$ cat src/rtl/serdes_apb_pkg.sv
// serdes_apb_pkg: init table, poll target and FSM types shared by the APB init/command master
package serdes_apb_pkg;
  typedef enum logic [2:0] {ST_IDLE, ST_SETUP, ST_ACCESS, ST_EVAL, ST_READY} state_t;
  typedef enum logic [1:0] {M_INIT, M_POLL, M_USER} mode_t;
  typedef struct packed {
    logic        write;
    logic [13:2] addr;
    logic [31:0] data;
  } init_entry_t;
  localparam int INIT_LEN = 2;
  // word addresses: byte 0x010 <= 0x1, byte 0x020 <= 0xA5
  localparam init_entry_t INIT_TABLE [INIT_LEN] = '{
    '{1'b1, 12'h004, 32'h0000_0001},
    '{1'b1, 12'h008, 32'h0000_00A5}
  };
  localparam logic [13:2] POLL_ADDR = 12'h00C;
  localparam logic [31:0] POLL_MASK = 32'h0000_0001;
  // indices past the table yield the status read used by the lock poll
  function automatic init_entry_t load_entry(input int i);
    load_entry = '{1'b0, POLL_ADDR, 32'h0};
    for (int k = 0; k < INIT_LEN; k++) if (i == k) load_entry = INIT_TABLE[k];
  endfunction
endpackage

$ cat src/rtl/serdes_apb_master.sv
// serdes_apb_master: APB master that runs an init table, polls for lock, then serves user commands
module serdes_apb_master
  import serdes_apb_pkg::*;
#(
  parameter int TIMEOUT    = 256,
  parameter int POLL_LIMIT = 1024
) (
  input  logic        APB_M_PCLK,
  input  logic        APB_M_PRESET,
  input  logic        START,
  input  logic        CMD_VALID,
  output logic        CMD_READY,
  input  logic        CMD_WRITE,
  input  logic [13:2] CMD_ADDR,
  input  logic [31:0] CMD_WDATA,
  output logic        RSP_VALID,
  output logic [31:0] RSP_RDATA,
  output logic        RSP_ERR,
  output logic        INIT_DONE,
  output logic        INIT_FAIL,
  output logic        APB_M_PSEL,
  output logic        APB_M_PENABLE,
  output logic        APB_M_PWRITE,
  output logic [13:2] APB_M_PADDR,
  output logic [31:0] APB_M_PWDATA,
  input  logic [31:0] APB_M_PRDATA,
  input  logic        APB_M_PREADY,
  input  logic        APB_M_PSLVERR
);
  localparam int TW = $clog2(TIMEOUT + 1);
  localparam int PW = $clog2(POLL_LIMIT + 1);
  state_t      state_q, state_d;
  mode_t       mode_q, mode_d;
  logic [7:0]  idx_q, idx_d, nxt;
  logic [TW-1:0] wait_q, wait_d;
  logic [PW-1:0] poll_q, poll_d;
  logic        write_q, write_d;
  logic [13:2] addr_q, addr_d;
  logic [31:0] wdata_q, wdata_d;
  logic [31:0] rdata_q, rdata_d;
  logic        err_q, err_d;
  logic        done_q, done_d;
  logic        fail_q, fail_d;

  always_comb begin
    state_d = state_q;
    mode_d  = mode_q;
    idx_d   = idx_q;
    wait_d  = wait_q;
    poll_d  = poll_q;
    write_d = write_q;
    addr_d  = addr_q;
    wdata_d = wdata_q;
    rdata_d = rdata_q;
    err_d   = err_q;
    done_d  = done_q;
    fail_d  = fail_q;
    nxt     = idx_q + 8'd1;
    case (state_q)
      ST_IDLE: if (START) begin
        {write_d, addr_d, wdata_d} = load_entry(0);
        mode_d  = (INIT_LEN == 0) ? M_POLL : M_INIT;
        idx_d   = '0;
        poll_d  = '0;
        state_d = ST_SETUP;
      end
      ST_SETUP: begin
        wait_d  = '0;
        state_d = ST_ACCESS;
      end
      ST_ACCESS: if (APB_M_PREADY) begin
        rdata_d = write_q ? 32'h0 : APB_M_PRDATA;
        err_d   = APB_M_PSLVERR;
        state_d = ST_EVAL;
      end else if (wait_q == TW'(TIMEOUT - 1)) begin
        rdata_d = 32'h0;
        err_d   = 1'b1;
        state_d = ST_EVAL;
      end else begin
        wait_d = wait_q + TW'(1);
      end
      ST_EVAL: if (mode_q == M_USER) begin
        state_d = ST_READY;
      end else if (err_q) begin
        fail_d  = 1'b1;
        state_d = ST_READY;
      end else if (mode_q == M_INIT) begin
        idx_d   = nxt;
        {write_d, addr_d, wdata_d} = load_entry(int'(nxt));
        mode_d  = (int'(nxt) >= INIT_LEN) ? M_POLL : M_INIT;
        state_d = ST_SETUP;
      end else if ((rdata_q & POLL_MASK) == POLL_MASK) begin
        done_d  = 1'b1;
        state_d = ST_READY;
      end else if (poll_q == PW'(POLL_LIMIT - 1)) begin
        fail_d  = 1'b1;
        state_d = ST_READY;
      end else begin
        poll_d  = poll_q + PW'(1);
        state_d = ST_SETUP;
      end
      ST_READY: if (CMD_VALID) begin
        write_d = CMD_WRITE;
        addr_d  = CMD_ADDR;
        wdata_d = CMD_WDATA;
        mode_d  = M_USER;
        state_d = ST_SETUP;
      end
      default: state_d = ST_IDLE;
    endcase
  end

  always_ff @(posedge APB_M_PCLK or posedge APB_M_PRESET) begin
    if (APB_M_PRESET) begin
      state_q <= ST_IDLE;
      mode_q  <= M_INIT;
      idx_q   <= '0;
      wait_q  <= '0;
      poll_q  <= '0;
      write_q <= 1'b0;
      addr_q  <= '0;
      wdata_q <= '0;
      rdata_q <= '0;
      err_q   <= 1'b0;
      done_q  <= 1'b0;
      fail_q  <= 1'b0;
    end else begin
      state_q <= state_d;
      mode_q  <= mode_d;
      idx_q   <= idx_d;
      wait_q  <= wait_d;
      poll_q  <= poll_d;
      write_q <= write_d;
      addr_q  <= addr_d;
      wdata_q <= wdata_d;
      rdata_q <= rdata_d;
      err_q   <= err_d;
      done_q  <= done_d;
      fail_q  <= fail_d;
    end
  end

  assign CMD_READY     = state_q == ST_READY;
  assign RSP_VALID     = state_q == ST_EVAL && mode_q == M_USER;
  assign RSP_RDATA     = RSP_VALID ? rdata_q : 32'h0;
  assign RSP_ERR       = RSP_VALID & err_q;
  assign INIT_DONE     = done_q;
  assign INIT_FAIL     = fail_q;
  assign APB_M_PSEL    = state_q == ST_SETUP || state_q == ST_ACCESS;
  assign APB_M_PENABLE = state_q == ST_ACCESS;
  assign APB_M_PWRITE  = write_q;
  assign APB_M_PADDR   = addr_q;
  assign APB_M_PWDATA  = wdata_q;
endmodule

$ cat config.mk
export PLATFORM = ihp-sg13g2
export DESIGN_NAME = serdes_apb_master
export DESIGN_NICKNAME = d
export VERILOG_FILES = /design/src/rtl/serdes_apb_pkg.sv /design/src/rtl/serdes_apb_master.sv
export SDC_FILE = /design/constraint.sdc
export NUM_CORES = 1
export LEC_CHECK = 0
export BUFFER_PORTS_ARGS = -buffer_cell sg13g2_buf_2
export CAP_MARGIN = 20
export CORE_ASPECT_RATIO = 0.7
export CORE_UTILIZATION = 53
export DETAILED_ROUTE_END_ITERATION = 10
export GPL_ROUTABILITY_DRIVEN = 0
export PLACE_DENSITY = 0.85
export SYNTH_ARGS = -nofsm -noshare
export SYNTH_HDL_FRONTEND = slang
export SYNTH_SLANG_ARGS = --single-unit
$ cat constraint.sdc
create_clock -name APB_M_PCLK -period 2.89 [get_ports APB_M_PCLK]
set_clock_uncertainty 0.15 [all_clocks]
set_input_delay 0.4335 -clock APB_M_PCLK [delete_from_list [all_inputs] [get_ports APB_M_PCLK]]
set_output_delay 0.4335 -clock APB_M_PCLK [all_outputs]
set_load 0.005 [all_outputs]
==> metrics.txt, run 1 <==
WS Path Type register to output pin; die area between 0.02 and 0.03 mm2; critical-path cell list nand3b_1, nor3_1, buf_1, buf_1, and2_1, buf_2; max cap viols 0; register bit total from synthesis roughly 110; P per Cell Area 523 mW/mm2; antenna-violating nets left 0; grt ovf 0; setup violators final 0; Max Slew Vio Count 0; H-Tree Depth 5; Post-route DRC 0; Initial DRT Pass Iterations 5; nets@finish 853; fmax ~0.43 GHz; Core Area 0.0176 mm2; CP bufs+invs 3; CP max stage delay between 300 and 400 ps; clk sink count approximately 110; Hold Fails Final Rpt 0; unrepaired setup endpoints after global routing no; placed cell areas around 0.011 mm2; routed len/inst 28.9 um; Crit. End Element output pin; clk slew on worst S/H paths roughly 20 ps; Clock Latency Late Sink around 360 ps; Starting DRT DRC Count 524; prevailing post-synth register cell dfrbpq_1; hpwl dp around 17000 um; Layout Area Growth over Synthesis 29.5%; Worst Path Required between 2000 and 2500 ps; critical path arrival roughly 1800 ps; vias in the first global route slightly below 5000; period utilization 0.806; post-synth net total about 630; CP dominant cell by count buf_1; Distinct cells, synth 34; Synth Warn # 1; final cell count without fillers roughly 780; # Taps 0; port buffer count approximately 170; P_leak between 400 and 500 nW; CTS Root Cell buf_8; # hold bufs at CTS 0; Hold Path Class input port to register; largest area contributor in the netlist dfrbpq_1; share of layout cells above drive strength 1 0.287; Max-slew headroom 0.835; VDD IR-drop max ~8800 uV; Seq/Total Area, Yosys 0.574; Die Wd approximately 200 um; worst-case reg-to-reg path depth 9; # placed instances roughly 720; Vias roughly 4900; Antenna Cells 0; worst slew pin tran just over 400 ps; Initial Util 0.547; Total GRT Usage 0.104; Register Area about 0.0055 mm2; hold depth 3; pin count of the biggest net entering global routing 17; hold_ws 100 ps; final wirelength between 20000 and 25000 um; Mapped Area 0.00964 mm2; Fill cells roughly 750; startpoint types register; Syn Inst Count about 550; synthesized area per cell ~18 um2; CTS resizes 0; Crit path max-delay family simple AND/OR/NAND/NOR gates; Avg Vias per Cell 6.28; Die Height 148 um; Rows 29; multi-input combinational cell area a little under 0.003 mm2; WP depth 6; Setup Buffers After CTS 0; Num CTS Buffers 49; synth top area cells dfrbpq_1 (57%), a22oi_1 (8.6%), inv_1 (5.1%); Max clock buf depth 3; CP max-delay cell nor3_1; top-area cell type share of the netlist area 0.574; failing checks fanout limit; Max Fanout on Critical Path 8; pins over their fanout limit 1; I/O pins about 170; outcome finished with violations; post-route cell area roughly 0.012 mm2; CTS tree done; min Tclk post-route 2330 ps; Fin Setup TNS 0 ps; antenna violations before repair 0; global-route wire length before repair 34500 um
## per-stage QoR
| step | setup WS, ps | power, mW | util |
|---|---|---|---|
| after global placement | 960 | 4.14 | 0.619 |
| final | 560 | 6.54 | 0.708 |
| after floorplan | 160 | 3.81 | - |
| after global routing | 441 | 6.80 | 0.708 |
| after detailed placement | 896 | 4.21 | 0.619 |
| after CTS | 580 | 6.53 | 0.708 |
## tightest hold or removal path, cell delays in order
cell and delay (ps):
buf_2 60, a22oi_1 60, inv_1 30
## power by group
part           switching [mW]  internal (mW)
clock                   0.640           1.65
sequential              0.240           2.83
combinational           0.664          0.508
total                    1.54           4.99
## path summary, 6_finish.rpt
kind                              start          endpoint  slack [ps]
max                          state_q[1]     RSP_RDATA[23]         560
min                         CMD_ADDR[7]    APB_M_PADDR[7]         100
max reg2reg                  state_q[1]  APB_M_PWDATA[16]         860
min reg2reg                   INIT_DONE         INIT_DONE         130
max in group asynchronous  APB_M_PRESET         wait_q[1]        1590
min in group asynchronous  APB_M_PRESET        rdata_q[1]         300
## layer usage
layer,GRT usage,up-vias,wire (um)
Metal2,0.269,2320,11700
Metal3,0.161,202,9770
Metal1,-,2394,-
Metal5,0,-,17
Metal4,0.00125,2,1110
## cells in the final DEF, fill, tap and decap left out, types with 2 or more instances in the layout
| master | count |
|---|---|
| a21o_1 | 16 |
| a21oi_1 | 22 |
| a22oi_1 | 76 |
| and2_1 | 39 |
| and3_1 | 4 |
| and4_1 | 3 |
| buf_1 | 51 |
| buf_16 | 16 |
| buf_2 | 167 |
| buf_8 | 33 |
| dfrbpq_1 | 113 |
| inv_1 | 106 |
| mux2_1 | 2 |
| nand2_1 | 16 |
| nand2b_1 | 12 |
| nand3_1 | 9 |
| nand4_1 | 7 |
| nor2_1 | 10 |
| nor2_2 | 3 |
| nor2b_1 | 5 |
| nor3_1 | 15 |
| nor3_2 | 2 |
| nor4_1 | 5 |
| o21ai_1 | 38 |
| xnor2_1 | 3 |
| xor2_1 | 2 |
## kinds of logic (layout without fill, tap and decap cells)
group,after synthesis,after routing,synth area share
mux,2,2,0.00376
xor+xnor,5,5,0.00753
simple gates,136,136,0.133
flops,113,113,0.574
buf+inv,136,374,0.117
compound gates,153,153,0.165
## area by class of cell
| class | instances | area share |
|---|---|---|
| clock inverters | 15 | 0.00654 |
| clock buffers | 49 | 0.120 |
| inverters | 92 | 0.0402 |
| multi-input cells | 296 | 0.239 |
| repair buffers | 218 | 0.151 |
| flip-flops and latches | 113 | 0.443 |
## flip-flops by register name, indices dropped and copies added (netlist names)
| name | count |
|---|---|
| APB_M_PADDR | 12 |
| APB_M_PWDATA | 32 |
| APB_M_PWRITE | 1 |
| INIT_DONE | 1 |
| INIT_FAIL | 1 |
| err_q | 1 |
| idx_q | 8 |
| mode_q | 2 |
| poll_q | 11 |
| rdata_q | 32 |
| state_q | 3 |
| wait_q | 9 |
## cells in the mapped netlist, types with 2 or more instances
master	count
dfrbpq_1	113
inv_1	91
a22oi_1	76
and2_1	39
o21ai_1	38
a21oi_1	22
buf_2	17
a21o_1	16
nand2_1	16
nor3_1	15
buf_8	12
nand2b_1	12
buf_4	11
nor2_1	10
nand3_1	9
nand4_1	7
nor2b_1	5
nor4_1	5
and3_1	4
buf_1	4
and4_1	3
nor2_2	3
xnor2_1	3
mux2_1	2
nor3_2	2
xor2_1	2
(Power assumes the default switching activity.)
==> run 2, diff against run 1 <==
--- a/config.mk
+++ b/config.mk
@@ -8,10 +8,10 @@
 export BUFFER_PORTS_ARGS = -buffer_cell sg13g2_buf_2
 export CAP_MARGIN = 20
 export CORE_ASPECT_RATIO = 0.7
-export CORE_UTILIZATION = 53
+export CORE_UTILIZATION = 48
 export DETAILED_ROUTE_END_ITERATION = 10
 export GPL_ROUTABILITY_DRIVEN = 0
-export PLACE_DENSITY = 0.85
+export PLACE_DENSITY = 0.82
 export SYNTH_ARGS = -nofsm -noshare
 export SYNTH_HDL_FRONTEND = slang
 export SYNTH_SLANG_ARGS = --single-unit
==> constraint.sdc (replaced) <==
create_clock -name APB_M_PCLK -period 2.1 [get_ports APB_M_PCLK]
set_clock_uncertainty 0.15 [all_clocks]
set_input_delay 0.315 -clock APB_M_PCLK [delete_from_list [all_inputs] [get_ports APB_M_PCLK]]
set_output_delay 0.315 -clock APB_M_PCLK [all_outputs]
set_load 0.005 [all_outputs]
==> run 2 against run 1 <==
  * The flow still finishes with violations (fanout limit)
  * Setup slack worse by 420 ps
  * Final cell count rose by 8.8%
  * Sequential power grew 38%
  * Routed wire length increased by 18%
  * Critical path depth up 1
  * Count of clock-buffer cells in the layout unchanged
  * Hold slack worse by 83 ps
  * Via count increased by 11%
==> metrics.txt, run 2 (same netlist as run 1, synthesis figures left out) <==
outcome finished with violations; failing checks fanout limit; Avg Vias per Cell 6.41 (+2.1%); min Tclk post-route 1960 ps; hold_ws 17.4 ps (-82.9 ps); I/O pins 167 (unchanged); Layout Area Growth over Synthesis 40.8%; Reg2Reg Setup Slack 250 ps (-610 ps); clock share of power 0.349 (-0.002); max cap viols 0 (unchanged); worst slew pin tran 515 ps (+103 ps); clk sink count 113 (unchanged); antenna-violating nets left 0 (unchanged); routed len/inst 31.3 um (+8.4%); commonest non-fill, non-tap cell in the layout buf_2; global-route wire length before repair 40600 um (+18%); port buffer count 166 (unchanged); pin count of the biggest net entering global routing 17 (unchanged); Crit path max-delay family buffers and inverters; vias in the first global route 5474 (+11%); WS Path Type register to output pin; r2r startpoint state_q[2]; hpwl dp 16400 um (-2.7%); Antenna Cells 0 (unchanged); worst-case reg-to-reg path depth 8 (-1); P_leak 530 nW (+23%); period utilization 0.931; critical-path cell list nand3b_1, nor3_1, buf_2, buf_4, buf_2, and2_1, buf_2; Crit. End Element output pin; critical path arrival 1490 ps (-260 ps); fmax between 0.5 and 0.6 GHz; final setup margin 144 ps (-416 ps); clk slew on worst S/H paths 20 ps (about the same); Initial DRT Pass Iterations 4 (-1); P per Cell Area 678 mW/mm2 (+29%); unrepaired setup endpoints after global routing no; Hold Path Class input port to register; CTS tree done; Core Area 0.0198 mm2 (+12%); Max Slew Vio Count 0 (unchanged); Total Power 9.20 mW (+41%); Setup Buffers After CTS 0 (unchanged); CP max stage delay 240 ps (-90 ps); Seq pwr share 0.462 (-0.008); Vias 5464 (+11%); Die Wd 204 um (+4.2%); # placed instances 724 (+0.70%); H-Tree Depth 5 (unchanged); share of layout cells above drive strength 1 0.269 (-0.0186); Rows 31 (+6.9%); nets@finish 922 (+8.1%); combinational share of power 0.189 (+0.010); hold depth 3 (unchanged); Switch Pwr 2.26 mW (+47%); Int Power 6.94 mW (+39%); Starting DRT DRC Count 445 (-15%); die area 0.0314 mm2 (+8.2%); Hold Fails Final Rpt 0 (unchanged); grt ovf 0 (unchanged); reg2reg end APB_M_PWDATA[15]; Hold Crit Start CMD_WDATA[1]; antenna violations before repair 0 (unchanged); Post-route DRC 0 (unchanged); Max Fanout on Critical Path 8 (unchanged); Total GRT Usage 0.114 (+0.00948); Worst Path Required 1630 ps (-680 ps); Hold Path End APB_M_PWDATA[1]; startpoint types register; VDD IR-drop max 23900 uV (+170%); final cell count without fillers 852 (+8.8%); pins over their fanout limit 1 (unchanged); Num CTS Buffers 49 (unchanged); CP dominant cell by count buf_2; final wirelength 26600 um (+18%); Initial Util 0.487 (-0.0600); CP max-delay cell dfrbpq_1; Die Height 154 um (+3.9%); most frequent cells in the layout buf_2 (168), dfrbpq_1 (112), inv_1 (105), a22oi_1 (76), dlygate4sd3_1 (64); Sw Ratio 0.246 (+0.00978); Fin Setup TNS 0 ps (unchanged); Max clock buf depth 3 (unchanged); setup violators final 0 (unchanged); Max-slew headroom 0.794 (-0.0411); Clock Latency Late Sink 360 ps (about the same); CTS Root Cell buf_8; Place WS 399 ps (-497 ps); # Taps 0 (unchanged); CP bufs+invs 4 (+1)
## run 2: stage by stage
step | util | area (um2)
finish | 0.686 | 13600
global route | 0.686 | 13600
floorplan | - | 9650
global placement | 0.553 | 10900
detailed placement | 0.553 | 10900
CTS | 0.686 | 13600
## run 2: routing by layer
layer   GRT usage  wire length [um]
Metal2      0.302             14100
Metal3      0.164             10800
Metal4    0.00572              1770
Metal5          0                 5
## run 2: worst reg2reg max path, stage delays in order (launching register included)
cell and delay [ps]:
dfrbpq_1 240, nand3b_1 120, buf_1 170, nor2b_1 90, a21oi_1 260, buf_1 250
buf_1 230, a22oi_1 140, inv_1 80
## run 2: layout make-up
cell class / count / area, um2
clock buffers: 49 / 1500
multi-input cells: 296 / 2980
inverters: 92 / 504
repair buffers: 287 / 2980
clock inverters: 15 / 81.6
flip-flops and latches: 113 / 5540
fillers: 796 / 6220
## run 2: power groups by stage
stage          combinational, mW  sequential, mW  clock (mW)
2_1_floorplan               1.13            4.11           0
3_3_place_gp                1.48            4.21           0
3_5_place_dp                1.56            4.22           0
4_1_cts                     1.66            4.22        3.17
5_1_grt                     1.89            4.31        3.33
6_report                    1.74            4.25        3.22
## run 2: how the worst max path moves through the flow
| stage | start | end | slack (ps) | cells past startpoint |
|---|---|---|---|---|
| 2_1_floorplan | APB_M_PRESET | APB_M_PADDR[10] | 440 | 1 |
| 3_3_place_gp | START | APB_M_PADDR[3] | 450 | 8 |
| 3_5_place_dp | START | APB_M_PWDATA[25] | 400 | 8 |
| 4_1_cts | state_q[1] | RSP_RDATA[25] | 100 | 7 |
| 5_1_grt | state_q[0] | RSP_RDATA[26] | 60 | 7 |
| 6_report | state_q[0] | RSP_RDATA[25] | 140 | 7 |
## run 2: repair_timing
item / 4_1_cts / 5_1_grt
endpoints found under the hold margin: 64 / 0
gates resized for setup: 0 / 2
hold buffers: 64 / 0
endpoints found under the setup margin: 0 / 7
==> run 3, diff against run 2 <==
==> constraint.sdc (replaced) <==
create_clock -name APB_M_PCLK -period 1.7 [get_ports APB_M_PCLK]
set_clock_uncertainty 0.15 [all_clocks]
set_input_delay 0.255 -clock APB_M_PCLK [delete_from_list [all_inputs] [get_ports APB_M_PCLK]]
set_output_delay 0.255 -clock APB_M_PCLK [all_outputs]
set_load 0.005 [all_outputs]
==> run 3 against run 2 <==
  * The flow finishes with violations (fanout limit, setup timing)
  * Power rose by 31%
  * Final cell count is 4.0% higher
  * Final area rose by 5.1%
  * Flip-flop and latch count unchanged
  * Register-to-register slack got worse by 310 ps
  * Global-route usage rose by 1.3 points
  * Highest routed layer unchanged
==> metrics.txt, run 3 (same netlist as run 1, synthesis figures left out) <==
outcome finished with violations; failing checks fanout limit, setup timing; Avg Vias per Cell 7.32 (+14%); Initial DRT Pass Iterations 5 (+1); CTS tree done; Hold Fails Final Rpt 0 (unchanged); clk slew on worst S/H paths 30 ps (about the same); hpwl dp 16900 um (+3.0%); share of layout cells above drive strength 1 0.297 (+0.0281); unrepaired setup endpoints after global routing yes; commonest non-fill, non-tap cell in the layout buf_2; Total GRT Usage 0.127 (+0.0130); Reg2Reg Setup Slack -60 ps (-310 ps); final setup margin -62.2 ps (-207 ps); Metal2 Usage GRT 0.337 (+0.0347); Worst Path Required 1770 ps (+140 ps); antenna-violating nets left 0 (unchanged); CTS Root Cell buf_8; Metal3 Use GR 0.172 (+0.00777); # Taps 0 (unchanged); P_leak 522 nW (-1.5%); P per Cell Area 847 mW/mm2 (+25%); Post-route DRC 0 (unchanged); Die Wd 204 um (unchanged); hold_ws 21.6 ps (+4.25 ps); port buffer count 166 (unchanged); I/O pins 167 (unchanged); H-Tree Depth 5 (unchanged); Num CTS Buffers 49 (unchanged); grt ovf 0 (unchanged); Fin Setup TNS -198 ps (-198 ps); Initial Util 0.487 (unchanged); critical path arrival 1830 ps (+340 ps); period utilization 1.04; reg2reg end wait_q[0]; Crit. End Element register; setup violators final 10 (+10); Hold Path Class input port to asynchronous set/reset pin; WS Path Type register to register; GR peak layer Metal2; fmax roughly 0.57 GHz; Max Slew Vio Count 0 (unchanged); Core Area 0.0198 mm2 (unchanged); r2r startpoint wait_q[0]; global-route wire length before repair 44800 um (+11%); pin count of the biggest net entering global routing 17 (unchanged); worst slew pin tran 352 ps (-164 ps); max cap viols 0 (unchanged); most frequent cells in the layout buf_2 (179), dfrbpq_1 (109), inv_1 (105), dlygate4sd3_1 (77), a22oi_1 (76); Vias 6487 (+19%); GR Layer Usage Metal4 0.0199 (+0.0142); final wirelength 35100 um (+32%); VDD IR-drop max 12500 uV (-48%); Worst Setup SP wait_q[0]; Max Fanout on Critical Path 7 (-1); Rows 31 (unchanged); Die Height 154 um (unchanged); post-layout util 0.721 (+0.0350); critical path capture point wait_q[0]; worst-case reg-to-reg path depth 8 (unchanged); startpoint types register; min Tclk post-route approximately 1800 ps; vias in the first global route 5843 (+6.7%); Layout Area Growth over Synthesis 48.0%; Antenna Cells 0 (unchanged); nets@finish 956 (+3.7%); Max-slew headroom 0.860 (+0.0653); Clock Latency Late Sink 370 ps (about the same); Starting DRT DRC Count 923 (+110%); clk sink count 113 (unchanged); routed len/inst 39.7 um (+27%); antenna violations before repair 0 (unchanged); Max clock buf depth 3 (unchanged); pins over their fanout limit 1 (unchanged); die area 0.0314 mm2 (unchanged); Place WS 137 ps (-262 ps)
run 3: cell types whose count changed in the layout (fill, tap and decap cells not counted), sizes merged:
cell,previous run,this run
buf,272,293
dlygate4sd3,64,77
run 3: area by class of cell:
cell class / instances / area [um2]
Sequential cell: 113 / 5540
Fill cell: 675 / 5520
Timing Repair Buffer: 321 / 3640
Multi-Input combinational cell: 296 / 3000
Clock buffer: 49 / 1500
Inverter: 92 / 504
Clock inverter: 15 / 81.6
run 3: layer usage:
metal / vias to the layer above / wire length (um) / part of all wire
Metal5: - / 58 / 0.0017
Metal2: 3098 / 16000 / 0.45
Metal4: 14 / 5970 / 0.17
Metal3: 765 / 13100 / 0.37
Metal1: 2610 / - / -
run 3: through the flow:
step,cells,power (mW),instance area (um2)
after floorplan,545,6.47,9650
after global placement,724,7.17,11100
after detailed placement,724,7.29,11100
after CTS,868,11.4,14000
after global routing,886,12.4,14300
final,886,12.1,14300
run 3: worst min-delay path by stage:
stage                             from               end  slack [ps]  cells after the start
after global routing       CMD_ADDR[5]    APB_M_PADDR[5]         -30                      3
final                     APB_M_PRESET  APB_M_PWDATA[10]          20                      2
after CTS                 APB_M_PRESET  APB_M_PWDATA[10]           6                      2
after floorplan             poll_q[10]        poll_q[10]         100                      2
after detailed placement    poll_q[10]        poll_q[10]         120                      2
after global placement      poll_q[10]        poll_q[10]         120                      2
run 3: repair_timing:
item / in CTS / in global routing
hold buffers: 77 / 0
resized for setup: 7 / 24
setup buffers: 3 / 18
hold endpoints to repair: 77 / 0
pin swaps: 1 / 6
endpoints found under the setup margin: 33 / 63
run 3: worst max-delay path: stages, from the launching register on:
cell and delay, ps:
dfrbpq_1 270, nand4_1 270, buf_1 150, nor2_1 210, a221oi_1 130, buf_2 140, buf_1 110, nand2b_1 110
o21ai_1 60
run 3: where the power goes:
part / switching (mW) / total (mW) / internal, mW
registers: 0.488 / 5.31 / 4.82
logic: 1.58 / 2.74 / 1.16
clock network: 1.23 / 4.04 / 2.81
total: 3.30 / 12.1 / 8.80
